===== config.mk =====
export PLATFORM = ihp-sg13g2
export DESIGN_NAME = uart_rx
export DESIGN_NICKNAME = d
export VERILOG_FILES = /design/src/rtl/uart_pkg.sv /design/src/rtl/uart_sync2.sv /design/src/rtl/uart_rx.sv
export SDC_FILE = /design/constraint.sdc
export NUM_CORES = 1
export LEC_CHECK = 0
export BUFFER_PORTS_ARGS = -buffer_cell sg13g2_buf_2
export CORE_MARGIN = 35
export CORE_UTILIZATION = 40
export DETAILED_ROUTE_END_ITERATION = 10
export HOLD_SLACK_MARGIN = 0.08
export PLACE_DENSITY = 0.68
export RECOVER_POWER = 50
export SETUP_SLACK_MARGIN = 0.15
export SYNTH_ARGS = -nofsm -noshare
export SYNTH_HDL_FRONTEND = slang
export SYNTH_SLANG_ARGS = --single-unit

===== constraint.sdc =====
create_clock -name rx_clk -period 1.27 [get_ports rx_clk]
set_input_delay 0 -clock rx_clk [delete_from_list [all_inputs] [get_ports rx_clk]]
set_output_delay 0 -clock rx_clk [all_outputs]
set_load 0.01 [all_outputs]

===== src/rtl/uart_pkg.sv =====
// Shared UART definitions: receiver/transmitter state encoding and framing constants.
// Imported by uart_rx and uart_tx so both ends agree on frame geometry.
package uart_pkg;

  typedef enum logic [2:0] {
    IDLE,
    START,
    DATA,
    STOP,
    BREAK_WAIT
  } uart_state_e;

  localparam int DATA_BITS            = 8;
  localparam int DEFAULT_CLKS_PER_BIT = 521;

endpackage


===== src/rtl/uart_sync2.sv =====
// Two-flop synchroniser for an asynchronous level input; resets to 1 so an idle-high
// line does not look like activity while reset is being released.
module uart_sync2 (
  input  logic clk_i,
  input  logic rst_i,
  input  logic async_i,
  output logic sync_o
);

  logic meta_q;
  logic sync_q;

  always_ff @(posedge clk_i) begin
    if (rst_i) begin
      meta_q <= 1'b1;
      sync_q <= 1'b1;
    end else begin
      meta_q <= async_i;
      sync_q <= meta_q;
    end
  end

  assign sync_o = sync_q;

endmodule


===== src/rtl/uart_rx.sv =====
// 8N1 UART receiver: synchronises the line, re-checks the start bit at mid-bit, samples
// each data bit and the stop bit once per bit period, and strobes good or bad frames.
module uart_rx
  import uart_pkg::*;
#(
  parameter int CLKS_PER_BIT = DEFAULT_CLKS_PER_BIT,
  parameter int CNT_W        = $clog2(CLKS_PER_BIT)
) (
  input  logic                 rx_clk,
  input  logic                 rx_rst,
  input  logic                 rx_in,
  output logic [DATA_BITS-1:0] rx_data,
  output logic                 rx_valid,
  output logic                 rx_frame_err,
  output logic                 rx_busy
);

  localparam int IDX_W = $clog2(DATA_BITS);
  localparam logic [CNT_W-1:0] CNT_MAX  = CNT_W'(CLKS_PER_BIT - 1);
  localparam logic [CNT_W-1:0] CNT_HALF = CNT_W'((CLKS_PER_BIT - 1) / 2);
  localparam logic [IDX_W-1:0] IDX_LAST = IDX_W'(DATA_BITS - 1);

  logic                 rx_s;
  uart_state_e          state_q;
  logic [CNT_W-1:0]     cnt_q;
  logic [CNT_W-1:0]     cnt_d;
  logic [IDX_W-1:0]     idx_q;
  logic [IDX_W-1:0]     idx_d;
  logic [DATA_BITS-1:0] shift_q;
  logic [DATA_BITS-1:0] data_q;
  logic                 valid_q;
  logic                 ferr_q;
  logic                 busy_q;

  uart_sync2 u_sync (
    .clk_i   (rx_clk),
    .rst_i   (rx_rst),
    .async_i (rx_in),
    .sync_o  (rx_s)
  );

  assign cnt_d = cnt_q + CNT_W'(1);
  assign idx_d = idx_q + IDX_W'(1);

  // busy_q is updated on every transition so it always mirrors (state_q != IDLE).
  always_ff @(posedge rx_clk) begin
    if (rx_rst) begin
      state_q <= IDLE;
      cnt_q   <= '0;
      idx_q   <= '0;
      shift_q <= '0;
      data_q  <= '0;
      valid_q <= 1'b0;
      ferr_q  <= 1'b0;
      busy_q  <= 1'b0;
    end else begin
      valid_q <= 1'b0;
      ferr_q  <= 1'b0;
      case (state_q)
        IDLE: begin
          cnt_q <= '0;
          idx_q <= '0;
          if (!rx_s) begin
            state_q <= START;
            busy_q  <= 1'b1;
          end
        end
        START: begin
          if (cnt_q < CNT_HALF) begin
            cnt_q <= cnt_d;
          end else begin
            cnt_q <= '0;
            if (!rx_s) begin
              state_q <= DATA;
            end else begin
              state_q <= IDLE;
              busy_q  <= 1'b0;
            end
          end
        end
        DATA: begin
          if (cnt_q < CNT_MAX) begin
            cnt_q <= cnt_d;
          end else begin
            cnt_q          <= '0;
            shift_q[idx_q] <= rx_s;
            if (idx_q == IDX_LAST) begin
              idx_q   <= '0;
              state_q <= STOP;
            end else begin
              idx_q <= idx_d;
            end
          end
        end
        STOP: begin
          if (cnt_q < CNT_MAX) begin
            cnt_q <= cnt_d;
          end else begin
            cnt_q <= '0;
            if (rx_s) begin
              data_q  <= shift_q;
              valid_q <= 1'b1;
              state_q <= IDLE;
              busy_q  <= 1'b0;
            end else begin
              ferr_q  <= 1'b1;
              state_q <= BREAK_WAIT;
            end
          end
        end
        // A held-low line must return high before another start bit can be recognised.
        BREAK_WAIT: begin
          if (rx_s) begin
            state_q <= IDLE;
            busy_q  <= 1'b0;
          end
        end
        default: begin
          state_q <= IDLE;
          busy_q  <= 1'b0;
        end
      endcase
    end
  end

  assign rx_data      = data_q;
  assign rx_valid     = valid_q;
  assign rx_frame_err = ferr_q;
  assign rx_busy      = busy_q;

endmodule


===== ihp-sg13g2_excerpts/config.mk =====
# Excerpt of ihp-sg13g2/config.mk
# The design's config.mk overrides what is set with ?=.
export DONT_USE_CELLS += \
sg13g2_lgcp_1 \
sg13g2_sighold \
sg13g2_slgcp_1 \
sg13g2_dfrbp_2
export MIN_ROUTING_LAYER    ?= Metal2
export MAX_ROUTING_LAYER    ?= Metal5

===== ihp-sg13g2_excerpts/tech.lef =====
# Excerpt of ihp-sg13g2/lef/sg13g2_tech.lef
LAYER Metal1
  TYPE ROUTING ;
  DIRECTION HORIZONTAL ;
  PITCH 0.42 ;
  WIDTH 0.16 ;
END Metal1
LAYER Metal2
  TYPE ROUTING ;
  DIRECTION VERTICAL ;
  PITCH 0.48 ;
  WIDTH 0.20 ;
END Metal2
LAYER Metal3
  TYPE ROUTING ;
  DIRECTION HORIZONTAL ;
  PITCH 0.42 ;
  WIDTH 0.20 ;
END Metal3
LAYER Metal4
  TYPE ROUTING ;
  DIRECTION VERTICAL ;
  PITCH 0.48 ;
  WIDTH 0.20 ;
END Metal4
LAYER Metal5
  TYPE ROUTING ;
  DIRECTION HORIZONTAL ;
  PITCH 0.42 ;
  WIDTH 0.20 ;
END Metal5
# Excerpt of ihp-sg13g2/lef/sg13g2_stdcell.lef
SITE CoreSite
  CLASS CORE ;
  SIZE 0.48 BY 3.78 ;
END CoreSite

===== ihp-sg13g2_excerpts/setRC.tcl =====
# Excerpt of ihp-sg13g2/setRC.tcl
# kohm/um and pF/um, for estimates until the routed wires are extracted.
set_layer_rc -layer Metal2 -resistance 2.53519E-03 -capacitance 1.69121E-04
set_layer_rc -layer Metal3 -resistance 1.54329E-03 -capacitance 1.82832E-04
set_layer_rc -layer Metal4 -resistance 6.31424E-04 -capacitance 1.66454E-04
set_layer_rc -layer Metal5 -resistance 6.84051E-04 -capacitance 8.57431E-05
set_wire_rc -signal -resistance 2.07259E-03 -capacitance 1.73072E-04
set_wire_rc -clock -resistance 2.48603E-03 -capacitance 1.44812E-04

===== ihp-sg13g2_excerpts/cells.lib =====
/* Parts of the Liberty data used for synthesis and timing (excerpt, values as in the source).
   Cells: for some kinds of gate, the type with the most instances after synthesis of the first run.
   Some cells of the worst setup path after synthesis of the first run are included. Some of that
   path's arcs have their delay table, with only the index points near the path's slews and loads.
   The other tables are samples, cut to their first index points. Other cells, attributes and tables
   are omitted. */
/* ihp-sg13g2/lib/sg13g2_stdcell_typ_1p20V_25C.lib */
library (sg13g2_stdcell_typ_1p20V_25C) {
  delay_model : table_lookup;
  capacitive_load_unit (1,pf);
  leakage_power_unit : "1pW";
  time_unit : "1ns";
  voltage_unit : "1V";
  nom_temperature : 25;
  nom_voltage : 1.2;
  operating_conditions (sg13g2_stdcell_typ_1p20V_25C) {
    process : 1;
    temperature : 25;
    voltage : 1.2;
  }
  lu_table_template (TIMING_DELAY_7x7ds1) {
    variable_1 : input_net_transition;
    variable_2 : total_output_net_capacitance;
  }
  power_lut_template (passive_POWER_7x1ds1) {
    variable_1 : input_transition_time;
  }
  cell (sg13g2_a21oi_1) {
    area : 9.072;
    cell_leakage_power : 114.477;
    pin (Y) {
      direction : "output";
      function : "!((A1*A2)+B1)";
    }
    pin (A1) {
      direction : "input";
      capacitance : 0.00301392;
      rise_capacitance : 0.00298592;
      fall_capacitance : 0.00304192;
    }
    pin (A2) {
      direction : "input";
      capacitance : 0.00304949;
      rise_capacitance : 0.00309582;
      fall_capacitance : 0.00300316;
    }
    pin (B1) {
      direction : "input";
      capacitance : 0.00287829;
      rise_capacitance : 0.0029488;
      fall_capacitance : 0.00280779;
    }
  }
  cell (sg13g2_and2_1) {
    area : 9.072;
    cell_leakage_power : 137.61;
    pin (X) {
      direction : "output";
      function : "(A*B)";
      timing () {
        related_pin : "B";
        timing_sense : positive_unate;
        timing_type : combinational;
        cell_fall (TIMING_DELAY_7x7ds1) {
          index_1 ("0.0186, 0.0966");
          index_2 ("0.001, 0.0234, 0.039");
          values ( \
            "0.0614448, 0.117965, 0.153018", \
            "0.0973659, 0.155017, 0.190214" \
          );
        }
      }
    }
    pin (A) {
      direction : "input";
      capacitance : 0.00254256;
      rise_capacitance : 0.00254437;
      fall_capacitance : 0.00254074;
    }
    pin (B) {
      direction : "input";
      capacitance : 0.00253612;
      rise_capacitance : 0.0025895;
      fall_capacitance : 0.00248274;
    }
  }
  cell (sg13g2_buf_4) {
    area : 14.5152;
    pin (X) {
      direction : "output";
      function : "A";
      timing () {
        related_pin : "A";
        timing_sense : positive_unate;
        timing_type : combinational;
        cell_rise (TIMING_DELAY_7x7ds1) {
          index_1 ("0.0186, 0.0966, 0.174");
          index_2 ("0.001, 0.0936");
          values ( \
            "0.0708627, 0.146472", \
            "0.112562, 0.189354", \
            "0.142069, 0.221334" \
          );
        }
      }
    }
    pin (A) {
      direction : "input";
      capacitance : 0.00370215;
      rise_capacitance : 0.0038592;
      fall_capacitance : 0.00354511;
    }
  }
  cell (sg13g2_dfrbpq_1) {
    area : 48.9888;
    cell_leakage_power : 510.516;
    pin (Q) {
      direction : "output";
      function : "IQ";
    }
    pin (CLK) {
      direction : "input";
      capacitance : 0.00276968;
      rise_capacitance : 0.00296935;
      fall_capacitance : 0.00253673;
      internal_power () {
        rise_power (passive_POWER_7x1ds1) {
          index_1 ("0.0186, 0.0966");
          values ( \
            "0.0110468, 0.0106605" \
          );
        }
      }
    }
    pin (D) {
      direction : "input";
      capacitance : 0.00141962;
      rise_capacitance : 0.00140953;
      fall_capacitance : 0.00142972;
    }
    pin (RESET_B) {
      direction : "input";
      capacitance : 0.00508666;
      rise_capacitance : 0.00509659;
      fall_capacitance : 0.00507838;
    }
    ff (IQ,IQN) {
      clear : "RESET_B'";
      clocked_on : "CLK";
      next_state : "D";
    }
  }
  cell (sg13g2_mux2_1) {
    area : 18.144;
    cell_leakage_power : 246.339;
    pin (X) {
      direction : "output";
      function : "(!S*A0)+(S*A1)";
    }
    pin (A0) {
      direction : "input";
      capacitance : 0.00278055;
      rise_capacitance : 0.00282301;
      fall_capacitance : 0.00273808;
    }
    pin (A1) {
      direction : "input";
      capacitance : 0.00288461;
      rise_capacitance : 0.0029269;
      fall_capacitance : 0.00284232;
    }
    pin (S) {
      direction : "input";
      capacitance : 0.00505031;
      rise_capacitance : 0.00509659;
      fall_capacitance : 0.00500403;
    }
  }
  cell (sg13g2_nand4_1) {
    area : 10.8864;
    pin (Y) {
      direction : "output";
      function : "!(A*B*C*D)";
      timing () {
        related_pin : "C";
        timing_sense : negative_unate;
        timing_type : combinational;
        cell_rise (TIMING_DELAY_7x7ds1) {
          index_1 ("0.0186, 0.0966, 0.174, 0.3294");
          index_2 ("0.001, 0.0234, 0.039");
          values ( \
            "0.0334166, 0.0978735, 0.141451", \
            "0.06469, 0.141592, 0.186053", \
            "0.0828102, 0.177369, 0.226036", \
            "0.107008, 0.234149, 0.294039" \
          );
        }
      }
    }
    pin (A) {
      direction : "input";
      capacitance : 0.00287103;
      rise_capacitance : 0.00290247;
      fall_capacitance : 0.00283958;
    }
    pin (B) {
      direction : "input";
      capacitance : 0.00301034;
      rise_capacitance : 0.00310698;
      fall_capacitance : 0.00291369;
    }
    pin (C) {
      direction : "input";
      capacitance : 0.00302907;
      rise_capacitance : 0.00313842;
      fall_capacitance : 0.00291972;
    }
    pin (D) {
      direction : "input";
      capacitance : 0.00299934;
      rise_capacitance : 0.00312127;
      fall_capacitance : 0.00287742;
    }
  }
  cell (sg13g2_nor2_1) {
    area : 7.2576;
    cell_leakage_power : 82.9235;
    pin (Y) {
      direction : "output";
      function : "!(A+B)";
    }
    pin (A) {
      direction : "input";
      capacitance : 0.00304068;
      rise_capacitance : 0.00301218;
      fall_capacitance : 0.00306918;
    }
    pin (B) {
      direction : "input";
      capacitance : 0.00291906;
      rise_capacitance : 0.00299277;
      fall_capacitance : 0.00284534;
    }
  }
  cell (sg13g2_nor4_2) {
    area : 21.7728;
    pin (Y) {
      direction : "output";
      function : "!(A+B+C+D)";
      timing () {
        related_pin : "B";
        timing_sense : negative_unate;
        timing_type : combinational;
        cell_rise (TIMING_DELAY_7x7ds1) {
          index_1 ("0.0186, 0.0966");
          index_2 ("0.001, 0.0468, 0.078");
          values ( \
            "0.106402, 0.381209, 0.565723", \
            "0.131772, 0.407908, 0.592791" \
          );
        }
      }
    }
    pin (A) {
      direction : "input";
      capacitance : 0.00575888;
      rise_capacitance : 0.00569235;
      fall_capacitance : 0.0058254;
    }
    pin (B) {
      direction : "input";
      capacitance : 0.00571716;
      rise_capacitance : 0.00569981;
      fall_capacitance : 0.0057345;
    }
    pin (C) {
      direction : "input";
      capacitance : 0.00567206;
      rise_capacitance : 0.00570015;
      fall_capacitance : 0.00564397;
    }
    pin (D) {
      direction : "input";
      capacitance : 0.00553397;
      rise_capacitance : 0.00571868;
      fall_capacitance : 0.00534926;
    }
  }
}

# After elaboration in Yosys (flattened, before gate mapping)
# Index checks and enable logic that the tools add are counted.
# Widths: inputs -> output; s select.
dict set report word_totals {
  reg_bits 37
  inputBits 3
  output_inout_bits 11
  elab_cells 66
}
dict set report op_classes {
  n_bitwise 3
  n_addsub 2
  n_reduce_logical 11
  eq_ne 11
  mux 25
  magnitude_cmp 4
}
# operator n
set ops {}
lappend ops {{$pmux 10 s3} 1}
lappend ops {{$mux 3} 9}
lappend ops {{$mux 10} 2}
lappend ops {{$pmux 3 s5} 1}
lappend ops {{$add 10x1->10 const B} 1}
lappend ops {{$lt 10x10->1 const B} 1}
lappend ops {{$lt 10x9->1 const B} 1}
lappend ops {{$ne 2x2->1 const B} 5}
lappend ops {{$bwmux 8} 1}
lappend ops {{$mux 1} 7}
lappend ops {{$eq 3x2->1 const B} 2}
lappend ops {{$eq 3x3->1 const B} 2}
lappend ops {{$pmux 3 s2} 1}
lappend ops {{$reduce_and 6->1} 1}
lappend ops {{$pmux 1 s5} 1}
lappend ops {{$lt 3x4->1 const B} 1}
lappend ops {{$reduce_and 2->1} 2}
lappend ops {{$reduce_and 4->1} 1}
lappend ops {{$add 3x1->3 const B} 1}
lappend ops {{$demux 1 s3} 1}
lappend ops {{$eq 3x1->1 const B} 1}
lappend ops {{$ge 3x1->1 const B} 1}
lappend ops {{$logic_not 3->1} 1}
lappend ops {{$not 1->1} 3}
lappend ops {{other kinds (8)} 8}

# Longest topological paths before layout
# Gate-level depths: netlist of the first run.
dict set report depth {
  word_depth 5
  depth_mapped 7
  ltp_nobuf 5
}

# Hierarchy
# Synthesis of the first run repeated with hierarchy kept, for this count alone.
dict set report unflattened {
  cells_unflattened 201
  area_unflattened_um2 3530.7
}
# mod cells_per_inst instances seq_area_each_um2 area_each_um2
set modules_own_cells {}
lappend modules_own_cells {uart_rx 196 1 1714.6 3407.3}
lappend modules_own_cells {uart_sync2 5 1 98.0 123.4}

# Worst setup path after synthesis of the first run
# No wires, ideal clock.
dict set report synth_timing {
  kind {register to register}
  start {reg cnt_q[6]}
  end {reg data_q[0], in the netlist rx_data[0]}
  t_arrival_ns 0.954
  n_path_buf 1
  path_slack_ns 0.199
  setup_time_ns 0.117
  stages_incl_launch_ff 7
  t_required_ns 1.153
  period_less_slack_ns 1.071
  cell_sequence {dfrbpq_1 nor4_2 a21oi_2 nand4_1 buf_4 mux2_1 and2_1}
}
dict set report synth_between {
  elab_chain_len 3
}
# element line_no
set synth_rtl {}
lappend synth_rtl {{from (decl)} uart_rx.sv:25} ;# logic [CNT_W-1:0] cnt_q;
lappend synth_rtl {{from (signal assigned)} uart_rx.sv:70} ;# cnt_q <= cnt_d;
lappend synth_rtl {{from (signal assigned)} uart_rx.sv:83} ;# cnt_q <= cnt_d;
lappend synth_rtl {{from (signal assigned)} uart_rx.sv:97} ;# cnt_q <= cnt_d;
lappend synth_rtl {{$lt 10x10->1} uart_rx.sv:96} ;# if (cnt_q < CNT_MAX) begin
lappend synth_rtl {{$not 1->1 (no line)} --}
lappend synth_rtl {{$reduce_and 3->1 (no line)} --}
lappend synth_rtl {{to (signal assigned)} uart_rx.sv:101} ;# data_q <= shift_q;
lappend synth_rtl {{to (decl)} uart_rx.sv:30} ;# logic [DATA_BITS-1:0] data_q;
# No other way between the ends.
# A chain may end at the register's enable or synchronous reset.

# Worst setup path in the final report of the first run
dict set report layout_timing {
  start {reg cnt_q[5]}
  end {reg idx_q[2]}
}
dict set report layout_between {
  elab_chain_len 3
}
# element line_no
set layout_rtl {}
lappend layout_rtl {{$lt 10x10->1} uart_rx.sv:82} ;# if (cnt_q < CNT_MAX) begin
lappend layout_rtl {{$ne 2x2->1 (no line)} --}
lappend layout_rtl {{$reduce_and 2->1 (no line)} --}
lappend layout_rtl {{to (signal assigned)} uart_rx.sv:91} ;# idx_q <= idx_d;
lappend layout_rtl {{to (decl)} uart_rx.sv:27} ;# logic [IDX_W-1:0] idx_q;
# No other way between the ends.

# The excerpt's cells in the synthesized netlist of the first run
# cell n area_um2
set synth_cell_usage {}
lappend synth_cell_usage {dfrbpq_1 37 1812.6}
lappend synth_cell_usage {mux2_1 18 326.6}
lappend synth_cell_usage {a21oi_1 14 127.0}
lappend synth_cell_usage {and2_1 12 108.9}
lappend synth_cell_usage {nor2_1 12 87.1}
lappend synth_cell_usage {nand4_1 4 43.5}
lappend synth_cell_usage {nor4_2 2 43.5}
lappend synth_cell_usage {buf_4 2 29.0}
lappend synth_cell_usage {{other types (27)} 106 1046.8}
lappend synth_cell_usage {total 207 3625.1}

# Slew, load and delay along the worst setup path after synthesis of the first run
# No wires, ideal clock.
dict set report synth_path_start {
  kind {register to register}
  launch_clock_arrival_ns 0.0000
}
# cell pins edge_in_out input_transition_ns load_cap_pF cell_delay_ns
set synth_arcs {}
lappend synth_arcs {dfrbpq_1 {CLK to Q} {rise to fall} 0.0000 0.0202 0.1922}
lappend synth_arcs {nor4_2 {B to Y} {fall to rise} 0.0694 0.0121 0.1899}
lappend synth_arcs {a21oi_2 {A2 to Y} {rise to fall} 0.1654 0.0229 0.1418}
lappend synth_arcs {nand4_1 {C to Y} {fall to rise} 0.0987 0.0039 0.0751}
lappend synth_arcs {buf_4 {A to X} {rise to rise} 0.0525 0.0438 0.1242}
lappend synth_arcs {mux2_1 {S to X} {rise to fall} 0.0606 0.0025 0.1610}
lappend synth_arcs {and2_1 {B to X} {fall to fall} 0.0344 0.0014 0.0698}
dict set report synth_capture {
  t_arrival_ns 0.9539
  t_required_ns 1.1528
  path_slack_ns 0.1989
}

==> results of run 1 <==
[Yosys cell counts (3+ instances only)]
master,instances,share of area
nand4_1,4,0.012
nor4_1,6,0.018
nor2_2,6,0.018
nand3_1,5,0.013
a21o_1,6,0.021
and2_1,12,0.030
o21ai_1,4,0.010
a221oi_1,3,0.012
nand2b_1,4,0.010
nand2_1,9,0.018
a21oi_1,14,0.035
xnor2_1,5,0.020
dfrbpq_1,37,0.50
nor2_1,12,0.024
nor3_1,10,0.025
nor2b_1,10,0.025
or2_1,5,0.013
buf_1,7,0.014
mux2_1,18,0.090
inv_1,9,0.014
[critical path, stage by stage (launching register included)]
cell,delay [ns]
dfrbpq_2,0.21
nor4_2,0.19
a21o_1,0.19
buf_1,0.13
or2_1,0.11
a21oi_1,0.08
o21ai_1,0.10
[layout by cell type (no fill, tap or decap), types with 5 or more instances in the layout]
cell / n
nor2_1: 12
nand3_1: 5
mux2_1: 18
tiehi: 37
inv_1: 12
a21o_1: 6
buf_4: 12
buf_1: 41
a21oi_1: 12
xnor2_1: 5
nand2_1: 9
and2_1: 12
nor3_1: 9
dfrbpq_1: 31
dfrbpq_2: 6
or2_1: 5
nor2_2: 6
nor2b_1: 10
[per-stage QoR]
stage	total power (W)	cell area (um^2)	setup slack [ns]	util
final	0.00222	4350	0.120	0.505
after global routing	0.00229	4350	0.0542	0.505
after CTS	0.00223	4260	0.151	0.494
after detailed placement	0.00169	4030	0.0635	0.467
after global placement	0.00169	4030	0.0662	0.467
after floorplan	0.00167	3890	0.199	-
[metal layers]
layer,up-vias,GRT usage,part of all wire
Metal5,-,0,0
Metal4,0,0,0.030
Metal2,676,0.0663,0.51
Metal1,875,-,-
Metal3,33,0.0500,0.46
[registers in the layout, summed over array words and instances (netlist names)]
register	cells
rx_busy	1
state_q	3
cnt_q	10
rx_valid	1
u_sync.meta_q	1
rx_data	8
shift_q	8
rx_frame_err	1
u_sync.sync_o	1
idx_q	3
[worst paths after layout]
path	endpoint	slack, ns
worst min-delay path	u_sync.sync_o$_SDFF_PP1_	0.28
worst max-delay path	idx_q[2]$_SDFFE_PP0P_	0.12
worst max register to register	idx_q[2]$_SDFFE_PP0P_	0.12
worst min register to register	u_sync.sync_o$_SDFF_PP1_	0.28
[kinds of logic after synthesis]
family                 synth area share
buffers and inverters            0.0470
multiplexers                     0.0901
AO/OA/AOI/OAI                    0.0881
XOR/XNOR                         0.0200
AND/OR/NAND/NOR                   0.253
other                           0.00200
flip-flops                        0.500
[cell type report]
type | count | area [um^2] | area share
clock inverter | 3 | 16.3 | 0.00375
timing repair buffer | 48 | 392 | 0.0900
sequential | 37 | 1820 | 0.419
multi-input combinational | 148 | 1670 | 0.385
tie | 37 | 269 | 0.0617
inverter | 9 | 49.0 | 0.0112
clock buffer | 9 | 131 | 0.0300
[timing repair]
| item | 4_1_cts | 5_1_grt |
|---|---|---|
| hold buffers | 2 | 0 |
| gates resized for setup | 6 | 15 |
| setup buffers | 3 | 10 |
| hold endpoints to repair | 9 | 0 |
| pin swaps | 5 | 17 |
| endpoints found under the setup margin | 24 | 29 |
[power groups by stage]
stage          clock, W  sequential, W  combinational [W]
4_1_cts        0.000550        0.00159          0.0000897
3_5_place_dp          0        0.00161          0.0000857
3_3_place_gp          0        0.00161          0.0000864
6_report       0.000529        0.00159          0.0000976
5_1_grt        0.000595        0.00159           0.000108
2_1_floorplan         0        0.00161          0.0000664
==> qor.yml, run 1 <==
floorplan:
  core-area_mm2: 0.00862
  num_rows: 24
  io_pins: 14
  initial_core_util: 0.420
  die_y_um: 165
  num_tap_cells: 0
  dieArea_mm2: 0.0273
  die_x_um: 165
setup_path:
  reg2reg_from: "cnt_q[5]$_SDFFE_PP0P_"
  r2r_cells: 6
  crit_fanout: 4
  critPathLaunch: "cnt_q[5]$_SDFFE_PP0P_"
  endpoint_kind: "flop"
  crit_required_ns: 1.36
  path_class: "flop to flop"
  cp_data_arrival_time_ns: 1.24
  timing.critical_path.from_type: "flop"
finish:
  drive_above_1_share: 0.131
  nFillCells: 495
  areaGrowthSynthToFinish_pct: 20.1
  n_antenna_cell: 0
  nNetsFinal: 293
  finalNonFillerCells: 291
clock_tree:
  cts_buffers: 9
  clk_pin_slew_ns: 0.04
  cts_sinks: 37
  clk_latency_ns: 0.22
  htree_levels: 3
  cts_buffer_depth: 2
  cts_root_buf: "buf_4"
  cts_tree: "built"
pwr:
  p_leak_nw: 284
  seq_power_share: 0.717
  p_sw_frac: 0.149
  p_int_w: 0.00189
  p_clk_frac: 0.239
  switching_power_w: 0.000330
  powerDensity_mw_per_mm2: 509
  ir_drop_v: 0.00474
  combPwrFrac: 0.044
route:
  drc: 0
  postRouteAntennaNets: 0
  drt-total-wl_mm: 5.78
  route.metal3.wl_mm: 2.63
  drt_iter0_drc: 91
  wl_per_cell_um: 19.8
  metal4_length_um: 174
  vias: 1584
  firstDrtPassIters: 4
  metal2Wirelength_mm: 2.97
  viasPerCell: 5.44
placed_design:
  gp_congestion: 0.476
  io_buffers: 13
  dpl.cell_count: 264
  dp_hpwl_mm: 4.20
logic_synthesis:
  synth_area_per_cell_um2: 17.5
  synth_cell_types: 35
  yosysWarnings: 1
  synth_seq_cells: 37
  synth_seq_area_share: 0.500
  syn_inst: 207
  netlist_area_mm2: 0.00363
  synth_flop_cell: "dfrbpq_1"
sta:
  post-route-min-period_ns: 1.15
  hold_viol: 0
  worst_pin_slew_ns: 0.297
  worst_clock_skew_ns: 0.00451
  maxSlewHeadroom: 0.882
  rsz0062_at_grt: "yes"
  setup_viol: 0
  post-route-period-util: 0.905
  max_freq_ghz: 0.870
  hold_ws_ns: 0.285
  slew_violations: 0
  finalSetupTns_ns: 0
  drv_fanout: 0
outcome:
  status: "complete, no violations"
global_routing:
  antenna_found_initial: 0
  overflow: 0
  grt_use_total: 0.0287
  grt_first_pass_wirelength_mm: 8.80
  grt_max_degree: 9
  grt_pass1_vias: 1582
hold_path:
  min_from: "u_sync.meta_q$_SDFF_PP1_"
  holdCritPathClass: "flop to flop"
  holdPathStages: 1
job:
  max-cap-violations: 0
No activity file was read; power rests on OpenSTA's default activity.
==> run 2, diff against run 1 <==
- CTS_CLUSTER_DIAMETER: unset -> 40
- MAX_ROUTING_LAYER: unset -> Metal4
==> run 2 against run 1 <==
- utilization rose by 0.21 points
- wire length fell by 0.38%
- largest power group unchanged
- flip-flop and latch count did not move
- non-clock buffer count rose by 3
- sequential power barely moved
- via count rose by 0.25%
==> qor.yml, run 2 (same netlist as run 1, synthesis figures left out) <==
placed_design:
  dp_hpwl_mm: 4.20  # unchanged
  gp_congestion: 0.584  # +23%
  io_buffers: 13  # unchanged
finish:
  final_common_cell: "buf_1"
  nNetsFinal: 296  # +1.0%
  multi_input_area_mm2: 0.00167  # -0.22%
  regMostFlops: "cnt_q"
  postLayoutCoreUtil: 0.507  # +0.00210
  largest_reg_flops: 10  # unchanged
  areaGrowthSynthToFinish_pct: 20.6
  drive_above_1_share: 0.129  # -0.00133
  final_cell_mix: "45 x buf_1, 37 x tiehi, 30 x dfrbpq_1, 18 x mux2_1, 13 x a21oi_1"
  nFillCells: 489  # -1.2%
  seq_area_mm2: 0.00183  # about the same
  n_antenna_cell: 0  # unchanged
floorplan:
  num_tap_cells: 0  # unchanged
  die_x_um: 165  # unchanged
  die_y_um: 165  # unchanged
  initial_core_util: 0.420  # unchanged
  num_rows: 24  # unchanged
  io_pins: 14  # unchanged
  dieArea_mm2: 0.0273  # unchanged
  core-area_mm2: 0.00862  # unchanged
global_routing:
  grt_use_total: 0.0399  # +0.0112
  grtUsagemetal3: 0.0497  # -0.000260
  grt_max_degree: 9  # unchanged
  grt_pass1_vias: 1581  # -0.063%
  overflow: 0  # unchanged
  antenna_found_initial: 0  # unchanged
  grt_use_metal4: 0  # unchanged
  grt.busiest_layer: "Metal2"
  grt_first_pass_wirelength_mm: 8.85  # +0.57%
  use_metal2: 0.0671  # +0.000831
sta:
  post-route-min-period_ns: 1.14  # -0.0142 ns
  rsz0062_at_grt: "yes"
  hold_ws_ns: 0.285  # +0.00000300 ns
  finalSetupTns_ns: 0  # unchanged
  maxSlewHeadroom: 0.878  # -0.00366
  post-route-period-util: 0.894  # -0.0112
  setup_viol: 0  # unchanged
  hold_viol: 0  # unchanged
  worst_clock_skew_ns: 0.00413  # -0.000371 ns
  worst_pin_slew_ns: 0.306  # +0.00918 ns
  max_freq_ghz: 0.880  # +1.3%
  slew_violations: 0  # unchanged
  drv_fanout: 0  # unchanged
hold_path:
  holdCritPathClass: "flop to flop"
clock_tree:
  clk_latency_ns: 0.22  # about the same
  cts_tree: "built"
  htree_levels: 3  # unchanged
  cts_buffer_depth: 2  # unchanged
  clk_pin_slew_ns: 0.04  # about the same
  cts_buffers: 9  # unchanged
  cts_root_buf: "buf_4"
  cts_sinks: 37  # unchanged
route:
  vias: 1588  # +0.25%
  drt-total-wl_mm: 5.75  # -0.38%
  firstDrtPassIters: 4  # unchanged
  wl_per_cell_um: 19.6  # -1.4%
  viasPerCell: 5.40  # -0.77%
  drt_iter0_drc: 81  # -11%
  drc: 0  # unchanged
  postRouteAntennaNets: 0  # unchanged
pwr:
  seq_power_share: 0.717  # about the same
  powerDensity_mw_per_mm2: 507  # -0.35%
  p_leak_nw: 283  # about the same
  p_clk_frac: 0.239  # about the same
  p_int_w: 0.00189  # about the same
  ir_drop_v: 0.00474  # about the same
  combPwrFrac: 0.044  # about the same
  p_sw_frac: 0.149  # +0.000233
  switching_power_w: 0.000331  # +0.23%
setup_path:
  path_class: "flop to flop"
  crit_fanout: 6  # +2
  cp_data_arrival_time_ns: 1.24  # about the same
  cp_top_family: "simple AND/OR/NAND/NOR gates"
  crit_buf_inv: 0  # -1
  critPathSlowestCell: "dfrbpq_1"
  crit_required_ns: 1.37  # about the same
  timing.critical_path.from_type: "flop"
  slowest_delay_ns: 0.23  # +0.02 ns
  worstPathCellList: "or2_1 -> nor2_1 -> nand3_1 -> nor3_1 -> mux2_1"
  endpoint_kind: "flop"
outcome:
  status: "complete, no violations"
job:
  max-cap-violations: 0  # unchanged
-- run 2: worst paths after layout --
kind                       startpoint                        to  slack (ns)  cells past startpoint
max reg2reg   state_q[0]$_SDFFE_PP0P_   shift_q[6]$_SDFFE_PP0P_        0.13                      5
min reg2reg  u_sync.meta_q$_SDFF_PP1_  u_sync.sync_o$_SDFF_PP1_        0.28                      1
min          u_sync.meta_q$_SDFF_PP1_  u_sync.sync_o$_SDFF_PP1_        0.28                      1
max           state_q[0]$_SDFFE_PP0P_   shift_q[6]$_SDFFE_PP0P_        0.13                      5
-- run 2: worst register-to-register path, delay by kind of cell, from the launching register on --
| family | cells | stage delay [ns] |
|---|---|---|
| flip-flops | 1 | 0.23 |
| multiplexers | 1 | 0.19 |
| AND/OR/NAND/NOR | 4 | 0.60 |
-- run 2: through the flow --
step	area, um^2	setup slack, ns	instances	power [W]
2_1_floorplan	3890	0.199	243	0.00167
3_3_place_gp	4030	0.0662	264	0.00169
3_5_place_dp	4030	0.0635	264	0.00169
4_1_cts	4260	0.151	281	0.00223
5_1_grt	4370	0.0671	294	0.00229
6_report	4370	0.134	294	0.00222
-- run 2: metal layers --
layer,up-vias,routed length (um)
Metal1,881,-
Metal4,0,107
Metal2,687,3020
Metal5,-,0
Metal3,20,2630
-- run 2: layout make-up --
cell class | count | share of cell area
Clock buffer | 9 | 0.0299
Sequential cell | 37 | 0.417
Inverter | 9 | 0.0112
Multi-Input combinational cell | 148 | 0.382
Tie cell | 37 | 0.0614
Timing Repair Buffer | 51 | 0.0942
Clock inverter | 3 | 0.00373
-- run 2: timing repair --
item	4_1_cts	5_1_grt
hold buffers	2	0
setup buffers	3	13
setup endpoints to repair	24	29
gates resized for setup	6	14
hold endpoints to repair	9	0
pin swaps	5	18
-- run 2: power groups by stage --
| stage | registers, W | logic (W) | clock network, W |
|---|---|---|---|
| global placement | 0.00161 | 0.0000864 | 0 |
| detailed placement | 0.00161 | 0.0000857 | 0 |
| finish | 0.00159 | 0.0000976 | 0.000530 |
| global route | 0.00159 | 0.000107 | 0.000596 |
| floorplan | 0.00161 | 0.0000664 | 0 |
| CTS | 0.00159 | 0.0000897 | 0.000550 |
==> run 3, diff against run 2 <==
- SYNTH_HIERARCHICAL: unset -> 1
==> run 3 against run 2 <==
- sequential power about the same
- clock power decreased by 0.8%
- total power increased by 0.64%
- clock skew decreased by 0.0011 ns
- non-clock buffer count unchanged
- first-iteration DRC count increased by 4.9%
- design area decreased by 2.7%
- synthesized area decreased by 2.6%
- hold slack about the same
- synthesized cell count decreased by 2.9%
- utilization decreased by 0.63 points
- global-route usage increased by 0.096 points
- critical path type unchanged
- largest cell class unchanged
==> qor.yml, run 3 <==
outcome:
  status: "complete, no violations"
placed_design:
  dp_hpwl_mm: 4.09  # -2.6%
  io_buffers: 13  # unchanged
  gp_congestion: 0.589  # +0.84%
  dpl_cell_area_mm2: 0.00394  # -2.1%
clock_tree:
  htree_levels: 3  # unchanged
  cts_buffer_depth: 2  # unchanged
  cts_root_buf: "buf_4"
  clk_latency_ns: 0.22  # about the same
  clk_pin_slew_ns: 0.04  # about the same
  cts_buffers: 9  # unchanged
  cts_tree: "built"
  cts_sinks: 37  # unchanged
finish:
  postLayoutCoreUtil: 0.501  # -0.00630
  largest_reg_flops: 10  # unchanged
  nNetsFinal: 291  # -1.7%
  regMostFlops: "cnt_q"
  final_common_cell: "buf_1"
  drive_above_1_share: 0.100  # -0.0289
  final_cell_area_mm2: 0.00425  # -2.7%
  final_cell_mix: "45 x buf_1, 37 x tiehi, 27 x dfrbpq_1, 21 x nor2b_1, 18 x mux2_1"
  areaGrowthSynthToFinish_pct: 20.5
  nFillCells: 522  # +6.7%
  n_antenna_cell: 0  # unchanged
route:
  postRouteAntennaNets: 0  # unchanged
  drc: 0  # unchanged
  vias: 1554  # -2.1%
  wl_per_cell_um: 19.4  # -1.1%
  metal2Wirelength_mm: 2.89  # -4.0%
  metal4_length_um: 123  # +15%
  firstDrtPassIters: 6  # +2
  route.metal3.wl_mm: 2.58  # -2.0%
  drt-total-wl_mm: 5.60  # -2.7%
  viasPerCell: 5.38  # -0.45%
  drt_iter0_drc: 85  # +4.9%
logic_synthesis:
  synth_flop_cell: "dfrbpq_1"
  synth.most_common_cell: "dfrbpq_1"
  synth_cell_types: 33  # -5.7%
  synth_top_area_share: 0.513  # +0.0134
  synth_area_per_cell_um2: 17.6  # +0.30%
  synth_seq_cells: 37  # unchanged
  yosysWarnings: 4  # +3
  synth_area_leaders: "dfrbpq_1 51%, mux2_1 9.3%, nor2b_1 5.4%, a21oi_1 3.1%, nor2_1 2.9%"
  syn_inst: 201  # -2.9%
  netlist_area_mm2: 0.00353  # -2.6%
  synth_common_cells: "37 x dfrbpq_1, 21 x nor2b_1, 18 x mux2_1"
  synth_seq_area_share: 0.513  # +0.0134
  synth_area_leader_cell: "dfrbpq_1"
pwr:
  powerDensity_mw_per_mm2: 525  # +3.5%
  p_leak_nw: 276  # -2.7%
  ir_drop_v: 0.00368  # -22%
global_routing:
  overflow: 0  # unchanged
  grt_use_total: 0.0408  # +0.000964
  grt_max_degree: 9  # unchanged
  grt_first_pass_wirelength_mm: 8.91  # +0.66%
  antenna_found_initial: 0  # unchanged
  grt_pass1_vias: 1549  # -2.0%
floorplan:
  io_pins: 14  # unchanged
  num_tap_cells: 0  # unchanged
  die_y_um: 164  # -0.76%
  initial_core_util: 0.416  # -0.00464
  core-area_mm2: 0.00849  # -1.5%
  dieArea_mm2: 0.0269  # -1.5%
  die_x_um: 164  # -0.76%
  num_rows: 24  # unchanged
setup_path:
  endpoint_kind: "flop"
  cp_data_arrival_time_ns: 1.20  # -0.04 ns
  path_class: "flop to flop"
  crit_required_ns: 1.37  # about the same
  timing.critical_path.from_type: "flop"
  crit_fanout: 5  # -1
hold_path:
  holdCritPathClass: "flop to flop"
sta:
  slew_violations: 0  # unchanged
  setup_viol: 0  # unchanged
  hold_viol: 0  # unchanged
  finalSetupTns_ns: 0  # unchanged
  rsz0062_at_grt: "no"
  drv_fanout: 0  # unchanged
  hold_ws_ns: 0.284  # -0.000457 ns
  max_freq_ghz: 0.911  # +3.4%
  worst_pin_slew_ns: 0.247  # -0.0590 ns
  post-route-min-period_ns: 1.10  # -0.0375 ns
  worst_clock_skew_ns: 0.00303  # -0.00111 ns
  post-route-period-util: 0.865  # -0.0296
  maxSlewHeadroom: 0.902  # +0.0235
job:
  max-cap-violations: 0  # unchanged
run 3: where the power goes:
| group | switching, W | internal, W |
|---|---|---|
| Combinational | 0.0000657 | 0.0000404 |
| Clock | 0.000260 | 0.000266 |
| Sequential | 0.00000974 | 0.00159 |
run 3: cells by family after synthesis:
group	count (synthesis)	share of synthesized area
buffers and inverters	19	0.0416
XOR/XNOR	4	0.0164
AND/OR/NAND/NOR	93	0.250
other	2	0.00411
multiplexers	18	0.0925
flip-flops	37	0.513
AO/OA/AOI/OAI	28	0.0822
run 3: critical path, cell delays in order, from the launching register on:
cell      delay, ns
dfrbpq_1       0.19
nor2b_1        0.14
and2_1         0.13
buf_1          0.13
nand3_1        0.13
mux2_1         0.16
nor2b_1        0.10
run 3: area by class of cell:
type,count,area [um^2],area share
clock buffers,9,131,0.0307
clock inverters,3,16.3,0.00384
inverters,9,49.0,0.0115
multi-input cells,143,1560,0.366
flip-flops and latches,37,1830,0.430
tie cells,37,269,0.0631
repair buffers,51,401,0.0943
run 3: path summary, 6_finish.rpt:
check | start | endpoint | slack (ns) | cells past startpoint
max | state_q[1]$_SDFFE_PP0P_ | shift_q[3]$_SDFFE_PP0P_ | 0.17 | 6
min | u_sync/meta_q$_SDFF_PP1_ | u_sync/sync_o$_SDFF_PP1_ | 0.28 | 1
max reg2reg | state_q[1]$_SDFFE_PP0P_ | shift_q[3]$_SDFFE_PP0P_ | 0.17 | 6
min reg2reg | u_sync/meta_q$_SDFF_PP1_ | u_sync/sync_o$_SDFF_PP1_ | 0.28 | 1
run 3: through the flow:
| stage | instances | worst slack [ns] | power, W |
|---|---|---|---|
| 6_report | 289 | 0.172 | 0.00223 |
| 5_1_grt | 289 | 0.0880 | 0.00232 |
| 4_1_cts | 277 | 0.158 | 0.00225 |
| 3_5_place_dp | 258 | 0.0746 | 0.00171 |
| 3_3_place_gp | 258 | 0.118 | 0.00171 |
| 2_1_floorplan | 236 | 0.193 | 0.00169 |
run 3: layer usage:
layer / GRT usage / part of all wire / up-vias
Metal1: - / - / 862
Metal2: 0.0721 / 0.52 / 665
Metal3: 0.0483 / 0.46 / 27
Metal4: 0 / 0.022 / 0
Metal5: - / 0 / -
run 3: what timing repair did:
action | CTS | global route
setup endpoints to repair | 16 | 14
hold buffers | 2 | 0
pin swaps | 5 | 9
resized for setup | 6 | 10
setup buffers | 5 | 12
endpoints found under the hold margin | 4 | 0
